### src/rtl/regfile_onehot_wr_if.sv
// Bus bundle for the one-hot-write register file.
// master: the decoder/control side that drives the write select, data and read
// indices. slave: the register file itself.
interface regfile_onehot_wr_if #(
  parameter int DATA_WIDTH = 32
);
  logic [31:0]           WrSel;
  logic [DATA_WIDTH-1:0] WrData;
  logic [4:0]            RdAddrA;
  logic [4:0]            RdAddrB;
  logic [DATA_WIDTH-1:0] RdDataA;
  logic [DATA_WIDTH-1:0] RdDataB;
  logic                  ErrClr;
  logic                  WrErr;
  logic                  WrDone;

  modport master (
    output WrSel, WrData, RdAddrA, RdAddrB, ErrClr,
    input  RdDataA, RdDataB, WrErr, WrDone
  );

  modport slave (
    input  WrSel, WrData, RdAddrA, RdAddrB, ErrClr,
    output RdDataA, RdDataB, WrErr, WrDone
  );
endinterface

### src/rtl/regfile_onehot_wr.sv
// 32-entry register file written through a one-hot select bus.
// Multi-hot selects are detected explicitly and blocked, and they set a sticky
// WrErr flag. Both read ports are registered with one cycle of latency.
// Optional macro REGFILE_WR_BYPASS_EN: a legal write forwards its data to a
// read port addressing the same entry on the same edge. Without the macro,
// reads return the contents as they were before that edge's write.
module regfile_onehot_wr #(
  parameter int DATA_WIDTH = 32,
  parameter bit ZERO_REG   = 1'b1
) (
  input  logic                Clk,
  input  logic                Rst,
  regfile_onehot_wr_if.slave  rf
);
  localparam int NUM_ENTRIES = 32;

  logic [DATA_WIDTH-1:0] mem [NUM_ENTRIES];
  logic                  any_sel;
  logic                  multi_sel;
  logic [4:0]            wr_idx;
  logic                  wr_legal;
  logic [DATA_WIDTH-1:0] rd_next_a;
  logic [DATA_WIDTH-1:0] rd_next_b;
  logic [DATA_WIDTH-1:0] rd_a_q;
  logic [DATA_WIDTH-1:0] rd_b_q;
  logic                  wr_err_q;
  logic                  wr_done_q;

  // Decode the select bus. Each index bit is the OR of all selected positions
  // that have that bit set, so no priority is involved. Multi-hot is flagged
  // when a set bit is found after an earlier set bit.
  always_comb begin
    any_sel   = 1'b0;
    multi_sel = 1'b0;
    wr_idx    = '0;
    for (int i = 0; i < NUM_ENTRIES; i++) begin
      multi_sel = multi_sel | (any_sel & rf.WrSel[i]);
      any_sel   = any_sel | rf.WrSel[i];
      wr_idx    = wr_idx | ({5{rf.WrSel[i]}} & 5'(i));
    end
  end

  // A write counts only for exactly one selected entry that is not the
  // hardwired zero entry.
  assign wr_legal = any_sel && !multi_sel && !(ZERO_REG && (wr_idx == 5'd0));

  // Storage array. Entry 0 is never written while it is hardwired to zero.
  always_ff @(posedge Clk or posedge Rst) begin
    if (Rst) begin
      for (int i = 0; i < NUM_ENTRIES; i++) begin
        mem[i] <= '0;
      end
    end else if (wr_legal) begin
      mem[wr_idx] <= rf.WrData;
    end
  end

  // Next value for read port A. The zero override is applied last so that it
  // wins over both the stored value and the forwarded value.
  always_comb begin
    rd_next_a = mem[rf.RdAddrA];
`ifdef REGFILE_WR_BYPASS_EN
    if (wr_legal && (rf.RdAddrA == wr_idx)) begin
      rd_next_a = rf.WrData;
    end
`endif
    if (ZERO_REG && (rf.RdAddrA == 5'd0)) begin
      rd_next_a = '0;
    end
  end

  // Next value for read port B, built the same way as port A.
  always_comb begin
    rd_next_b = mem[rf.RdAddrB];
`ifdef REGFILE_WR_BYPASS_EN
    if (wr_legal && (rf.RdAddrB == wr_idx)) begin
      rd_next_b = rf.WrData;
    end
`endif
    if (ZERO_REG && (rf.RdAddrB == 5'd0)) begin
      rd_next_b = '0;
    end
  end

  // Registered read ports.
  always_ff @(posedge Clk or posedge Rst) begin
    if (Rst) begin
      rd_a_q <= '0;
      rd_b_q <= '0;
    end else begin
      rd_a_q <= rd_next_a;
      rd_b_q <= rd_next_b;
    end
  end

  // Sticky error flag. A new multi-hot select takes priority over a clear
  // on the same edge.
  always_ff @(posedge Clk or posedge Rst) begin
    if (Rst) begin
      wr_err_q <= 1'b0;
    end else if (multi_sel) begin
      wr_err_q <= 1'b1;
    end else if (rf.ErrClr) begin
      wr_err_q <= 1'b0;
    end
  end

  // One-cycle pulse after each committed write.
  always_ff @(posedge Clk or posedge Rst) begin
    if (Rst) begin
      wr_done_q <= 1'b0;
    end else begin
      wr_done_q <= wr_legal;
    end
  end

  assign rf.RdDataA = rd_a_q;
  assign rf.RdDataB = rd_b_q;
  assign rf.WrErr   = wr_err_q;
  assign rf.WrDone  = wr_done_q;

endmodule

### src/flat_wrapper.sv
// flat-port wrapper written by rule: the top's interface ports become plain ports
module regfile_onehot_wr_flat 
#(
  parameter int DATA_WIDTH = 32,
  parameter bit ZERO_REG   = 1'b1
)
  (Clk, Rst, rf_WrSel, rf_WrData, rf_RdAddrA, rf_RdAddrB, rf_ErrClr, rf_RdDataA, rf_RdDataB, rf_WrErr, rf_WrDone);
  regfile_onehot_wr_if #(.DATA_WIDTH(DATA_WIDTH)) rf_i ();
  input  logic Clk;
  input  logic Rst;
  input wire logic [$bits(rf_i.WrSel)-1:0] rf_WrSel;
  input wire logic [$bits(rf_i.WrData)-1:0] rf_WrData;
  input wire logic [$bits(rf_i.RdAddrA)-1:0] rf_RdAddrA;
  input wire logic [$bits(rf_i.RdAddrB)-1:0] rf_RdAddrB;
  input wire logic [$bits(rf_i.ErrClr)-1:0] rf_ErrClr;
  output wire logic [$bits(rf_i.RdDataA)-1:0] rf_RdDataA;
  output wire logic [$bits(rf_i.RdDataB)-1:0] rf_RdDataB;
  output wire logic [$bits(rf_i.WrErr)-1:0] rf_WrErr;
  output wire logic [$bits(rf_i.WrDone)-1:0] rf_WrDone;
  assign rf_i.WrSel = rf_WrSel;
  assign rf_i.WrData = rf_WrData;
  assign rf_i.RdAddrA = rf_RdAddrA;
  assign rf_i.RdAddrB = rf_RdAddrB;
  assign rf_i.ErrClr = rf_ErrClr;
  assign rf_RdDataA = rf_i.RdDataA;
  assign rf_RdDataB = rf_i.RdDataB;
  assign rf_WrErr = rf_i.WrErr;
  assign rf_WrDone = rf_i.WrDone;
  regfile_onehot_wr #(.DATA_WIDTH(DATA_WIDTH), .ZERO_REG(ZERO_REG)) u_core (.Clk(Clk), .Rst(Rst), .rf(rf_i));
endmodule
### config.mk
export PLATFORM = ihp-sg13g2
export DESIGN_NAME = regfile_onehot_wr_flat
export DESIGN_NICKNAME = d
export VERILOG_FILES = /design/src/rtl/regfile_onehot_wr_if.sv /design/src/rtl/regfile_onehot_wr.sv /design/src/flat_wrapper.sv
export SDC_FILE = /design/constraint.sdc
export NUM_CORES = 2
export LEC_CHECK = 0
export BUFFER_PORTS_ARGS = -buffer_cell sg13g2_buf_2
export CORE_MARGIN = 25
export CORE_UTILIZATION = 57
export CTS_BUF_LIST = sg13g2_buf_2
export CTS_CLUSTER_DIAMETER = 80
export DETAILED_ROUTE_END_ITERATION = 10
export GPL_ROUTABILITY_DRIVEN = 0
export GPL_TIMING_DRIVEN = 0
export PLACE_DENSITY = 0.88
export SKIP_LAST_GASP = 1
export SLEW_MARGIN = 40
export SYNTH_ARGS = -nofsm -noshare
export SYNTH_HDL_FRONTEND = slang
export SYNTH_SLANG_ARGS = --single-unit
export TNS_END_PERCENT = 10
### constraint.sdc
create_clock -name Clk -period 25.8 [get_ports Clk]
set_input_delay 1.29 -clock Clk [delete_from_list [all_inputs] [get_ports Clk]]
set_output_delay 1.29 -clock Clk [all_outputs]
set_load 0.01 [all_outputs]
# Word-level counts from Yosys, hierarchy flattened
# Cells that the tools add are included.
dict set report totals {
  register_bits 1090
  input_bits 77
}
dict set report classes {
  order_cmp 4
  mux 13
  bitwise 125
  n_reduce_logical 9
}
# op count
set op_table {}
lappend op_table {{bitwise mux 1024 bit} 1}
lappend op_table {{binary-select mux 32 bit (select 5 bit)} 2}
lappend op_table {{two-way mux 32 bit} 7}
lappend op_table {{demux 32 bit (select 5 bit)} 1}
lappend op_table {{OR 5 bit} 16}
lappend op_table {{OR 1 bit} 61}
lappend op_table {{OR 5 x 4 -> 5 bit} 8}
lappend op_table {{AND 1 bit} 31}
lappend op_table {{OR 5 x 3 -> 5 bit} 4}
lappend op_table {{>= comparator 6 bit, second input constant} 3}
lappend op_table {{NOT 5 -> 6 bit} 3}
lappend op_table {{logical NOT 5 bit} 3}
lappend op_table {{less-than comparator 6 x 1 -> 1 bit, second input constant} 1}
lappend op_table {{OR 5 x 2 -> 5 bit} 1}
lappend op_table {{logical AND 1 bit} 3}
lappend op_table {{logical NOT 1 bit} 2}
lappend op_table {{two-way mux 1 bit} 2}
lappend op_table {{OR 1 x 2 -> 2 bit} 1}
lappend op_table {{nonzero test 2 bit} 1}

# Logic depth before layout (Yosys ltp)
dict set report logic_depth {
  ltp_word 36
  depth_mapped 13
  ltp_nobuf 7
}

# Worst setup path before layout
# Ideal clock, no wire load.
dict set report synth_timing {
  kind {input port to flip-flop}
  start {input port rf_WrSel[14]}
  end {register u_core.mem[512] (netlist name)}
  setup_ps 122
  arrival_ps 2866
  slack_ps 22812
  stages 12
  path_buffers 5
  cell_sequence {buf_1 -> nor4_2 -> nand2_1 -> buf_2 -> or4_1 -> a22oi_1 -> nand4_1 -> buf_4 -> nor4_1 -> buf_4 -> buf_16 -> mux2_1}
}
dict set report synth_via {
  elab_chain_cells 24
  word_cells_on_any_way 84
}
# item line_no
set synth_rtl {}
lappend synth_rtl {{start: declaration} flat_wrapper.sv:11} ;# input wire logic [$bits(rf_i.WrSel)-1:0] rf_WrSel;
lappend synth_rtl {{OR 5 x 4 -> 5 bit (2 in series)} regfile_onehot_wr.sv:39} ;# wr_idx = wr_idx | ({5{rf.WrSel[i]}} & 5'(i));
lappend synth_rtl {{OR 5 bit (16 in series)} regfile_onehot_wr.sv:39}
lappend synth_rtl {{NOT 5 -> 6 bit (not written as such)} regfile_onehot_wr.sv:54} ;# mem[wr_idx] <= rf.WrData;
lappend synth_rtl {{>= comparator 6 bit (not written as such) / less-than comparator 6 x 1 -> 1 bit (equally long branches)} regfile_onehot_wr.sv:54}
lappend synth_rtl {{logical AND 1 bit (not written as such)} regfile_onehot_wr.sv:54}
lappend synth_rtl {{two-way mux 32 bit (not written as such)} regfile_onehot_wr.sv:54}
lappend synth_rtl {{demux 32 bit (select 5 bit)} regfile_onehot_wr.sv:54}
lappend synth_rtl {{bitwise mux 1024 bit} regfile_onehot_wr.sv:54}
lappend synth_rtl {{end signal: indexed assignment} regfile_onehot_wr.sv:54}
lappend synth_rtl {{end: declaration} regfile_onehot_wr.sv:17} ;# logic [DATA_WIDTH-1:0] mem [NUM_ENTRIES];
# Parallel ways exist; a longest one is shown, timed or not.
# A chain may end at the register's enable or synchronous reset.

# Final worst setup path
dict set report layout_timing {
  start {input port rf_RdAddrB[1]}
  end {register u_core.rd_b_q[16], in the netlist u_core.rf.RdDataB[16]}
}
dict set report layout_via {
  elab_chain_cells 5
  word_cells_on_any_way 6
}
# item line_no
set layout_rtl {}
lappend layout_rtl {{start: declaration} flat_wrapper.sv:14} ;# input wire logic [$bits(rf_i.RdAddrB)-1:0] rf_RdAddrB;
lappend layout_rtl {{NOT 5 -> 6 bit (not written as such)} regfile_onehot_wr.sv:74} ;# rd_next_b = mem[rf.RdAddrB];
lappend layout_rtl {{binary-select mux 32 bit (select 5 bit)} regfile_onehot_wr.sv:74}
lappend layout_rtl {{two-way mux 32 bit (not written as such) (2 in series)} regfile_onehot_wr.sv:74}
lappend layout_rtl {{two-way mux 32 bit (*)} regfile_onehot_wr.sv:80} ;# if (ZERO_REG && (rf.RdAddrB == 5'd0)) begin
lappend layout_rtl {{net u_core.rd_next_b[16]} regfile_onehot_wr.sv:23} ;# logic [DATA_WIDTH-1:0] rd_next_b;
lappend layout_rtl {{end signal: assignment} regfile_onehot_wr.sv:92} ;# rd_b_q <= rd_next_b;
lappend layout_rtl {{end: declaration} regfile_onehot_wr.sv:25} ;# logic [DATA_WIDTH-1:0] rd_b_q;
# The timed path passes the listed nets; every way through them passes the cells marked *. The select of a mux whose other input is x is not followed.

==> results by group <==
STA
  • Fmax: approximately 220 MHz
  • RSZ-0062 raised after global routing: no
  • Clock Skew: 0.07689 ns
  • Relative slew margins: 60.32%
  • Final Setup Violations: 0
  • Least-Margin Pin Slew: around 0.99 ns
  • Fin. max-slew vios: 0
  • Min Hold Slack: 0.3439 ns
  • Final period utilization: roughly 17%
  • Max-fanout violation count: 1
  • Min cycle time layout: roughly 4.5 ns
  • Hold Fails Final Rpt: 0

Place
  • PortBufs: 73
  • Dpl cells: 4,205
  • DP Area: between 0.1 and 0.15 mm^2
  • Post-DP HPWL: 255,500 um

Detailed routing
  • DRC Markers: 0
  • WL Metal3: 148,100 um
  • WL final: 338,600 um
  • Iter 0 DRT Violations: 5,669
  • WL Metal4: between 50,000 and 60,000 um
  • Via count: 41,618
  • 1st-pass router iterations: 5
  • Via density per instance: 9.452
  • Post-route ant nets: 0
  • WL Metal2: 126,300 um
  • Routed WL per cell: 76.89 um

Synthesis
  • Synth unique cells: 31
  • Post-synthesis sequential element count: 1,058
  • Synth Net Count: about 3,700
  • Mapped Cells: 3,600
  • Post-synthesis sequential area ratio: roughly half
  • Top_reg_cell synth: dfrbpq_1
  • Synthesized cell area: 0.1025 mm^2
  • Synthesis Warnings: 1
  • Synthesized area per cell: between 20 and 30 um^2

CTS
  • Setup bufs post-CTS: 0
  • Skew-Pair Late Insertion Delay: 0.84 ns
  • Clock Tree Root: buf_2
  • Num CTS Buffers: about 180
  • # resized after CTS: 0
  • Clock transition at path regs: 0.08 ns
  • CTS tree: built
  • Hold buffer count at CTS: 0
  • CTS sink cnt: around 1,100
  • Max Buffers Root-to-Sink: 4
  • CTS H-tree depth: 5

Cells and area
  • Most frequent cells in the layout: mux2_1 (1,133), dfrbpq_1 (1,058), buf_1 (858), mux4_1 (551), buf_2 (295)
  • Fin cells: 4,403
  • Finished Cell Area: 0.1088 mm^2
  • Most common cell after layout, fill and taps aside: mux2_1
  • Final nets: 4,467
  • Area growth from synthesis to layout: 6.151%
  • Fin util: 61.25%
  • Share of cells above drive strength 1: 9.570%

Outcome
  • Failing checks: max-fanout violations
  • Status: finished with violations

Global routing
  • GRT Residual Overflow: 0
  • Global-route usage over all layers: 18.90%
  • Vias in the first global route: 39,747
  • First-pass GRT wire length: 438,400 um
  • Initial antenna violation count: 6
  • Largest net degree at the start of global routing: 17

Hold path
  • Hold crit path type: reg -> reg
  • Hold Path Depth: 1

Die
  • Core footprint: 0.1776 mm^2
  • Initial Utilization: 57.70%
  • Die Span Y: 474.1 um
  • Row cnt: 111
  • N_taps: 0
  • # IOs: between 100 and 150
  • Die area: 0.2247 mm^2
  • Die width: 474.1 um

Worst setup path
  • Worst EP required: 26.44 ns
  • R2R depth: 6
  • Startpoint types: input pin
  • Crit. End Element: register
  • WS Path Type: in -> reg
  • Maximum fanout along the worst path: 8
  • Crit path DAT: 5.09 ns

Power
  • Pwr per Cell Area: 27.44 mW/mm^2
  • Leakage: 5.034 uW
  • Worst IR drop on VDD: 474.0 uV
  • Final Power: 2986 uW

Flow run
  • Max Cap Viol: 0
[layout make-up]
type	count	area (um^2)
fill	7885	68830
sequential	1058	51830
multi-input combinational	2015	44880
clock buffer	189	1715
inverter	55	299.4
clock inverter	5	45.36
antenna	4	21.77
buffer	472	5487
timing repair buffer	605	4523
[cells by family (layout without fill, tap and decap cells)]
family / Yosys count / count (layout) / synth area share, %
muxes: 1684 / 1684 / 40.54
DFF: 1058 / 1058 / 50.57
buffers and inverters: 527 / 1326 / 5.645
and+or+nand+nor: 196 / 196 / 1.868
AOI/OAI and AO/OA: 135 / 135 / 1.379
other: 0 / 4 / 0
[per-stage QoR]
stage	worst slack [ns]	TNS (ns)
final	21.34	0
after global routing	21.67	0
after CTS	21.60	0
after detailed placement	20.74	0
after global placement	-0.4086	-89.41
after floorplan	6.593	0
[cells in the mapped netlist, types with 32 or more instances]
library cell	n	share of area, %
mux2_1	1133	20
dfrbpq_1	1058	51
mux4_1	551	20
buf_1	326	2.3
buf_4	62	0.88
a22oi_1	56	0.59
inv_1	55	0.29
nand2_1	43	0.30
buf_16	33	1.5
buf_2	33	0.29
nor3_1	32	0.28
o21ai_1	32	0.28
[worst max-delay path, stage by stage]
cell and delay, ns:
buf_1 0.09, buf_2 0.19, buf_1 0.55, buf_1 0.30, buf_1 0.37, buf_2 0.22, buf_1 0.47, buf_1 0.35
buf_1 0.65, mux4_1 0.38, mux2_1 0.20
[flip-flops by register name, summed over array words and instances, names as in the netlist]
signal             count
u_core.rf.WrErr        1
u_core.mem           992
u_core.rf.RdDataA     32
u_core.rf.RdDataB     32
u_core.rf.WrDone       1
[worst paths after layout]
path | slack, ns | from | end
max in group asynchronous | 23.28 | Rst | u_core.mem[730]
min in group asynchronous | 1.44 | Rst | u_core.mem[372]
min | 0.34 | u_core.mem[10] | u_core.mem[10]
min reg2reg | 0.34 | u_core.mem[10] | u_core.mem[10]
max reg2reg | 24.50 | u_core.mem[421] | u_core.rf.RdDataB[5]
max | 21.34 | rf_RdAddrB[1] | u_core.rf.RdDataB[16]
[routing by layer]
layer,share of wire [%],GRT usage [%],up-vias
Metal5,3.8,2.116,-
Metal2,37,37.41,20465
Metal1,-,-,16802
Metal4,15,6.826,641
Metal3,44,30.28,3710
[power by group]
group | switching (uW) | internal (uW)
Sequential | 0.0766 | 2180
Combinational | 149 | 118
Clock | 386 | 149
(Power assumes the default switching activity.)
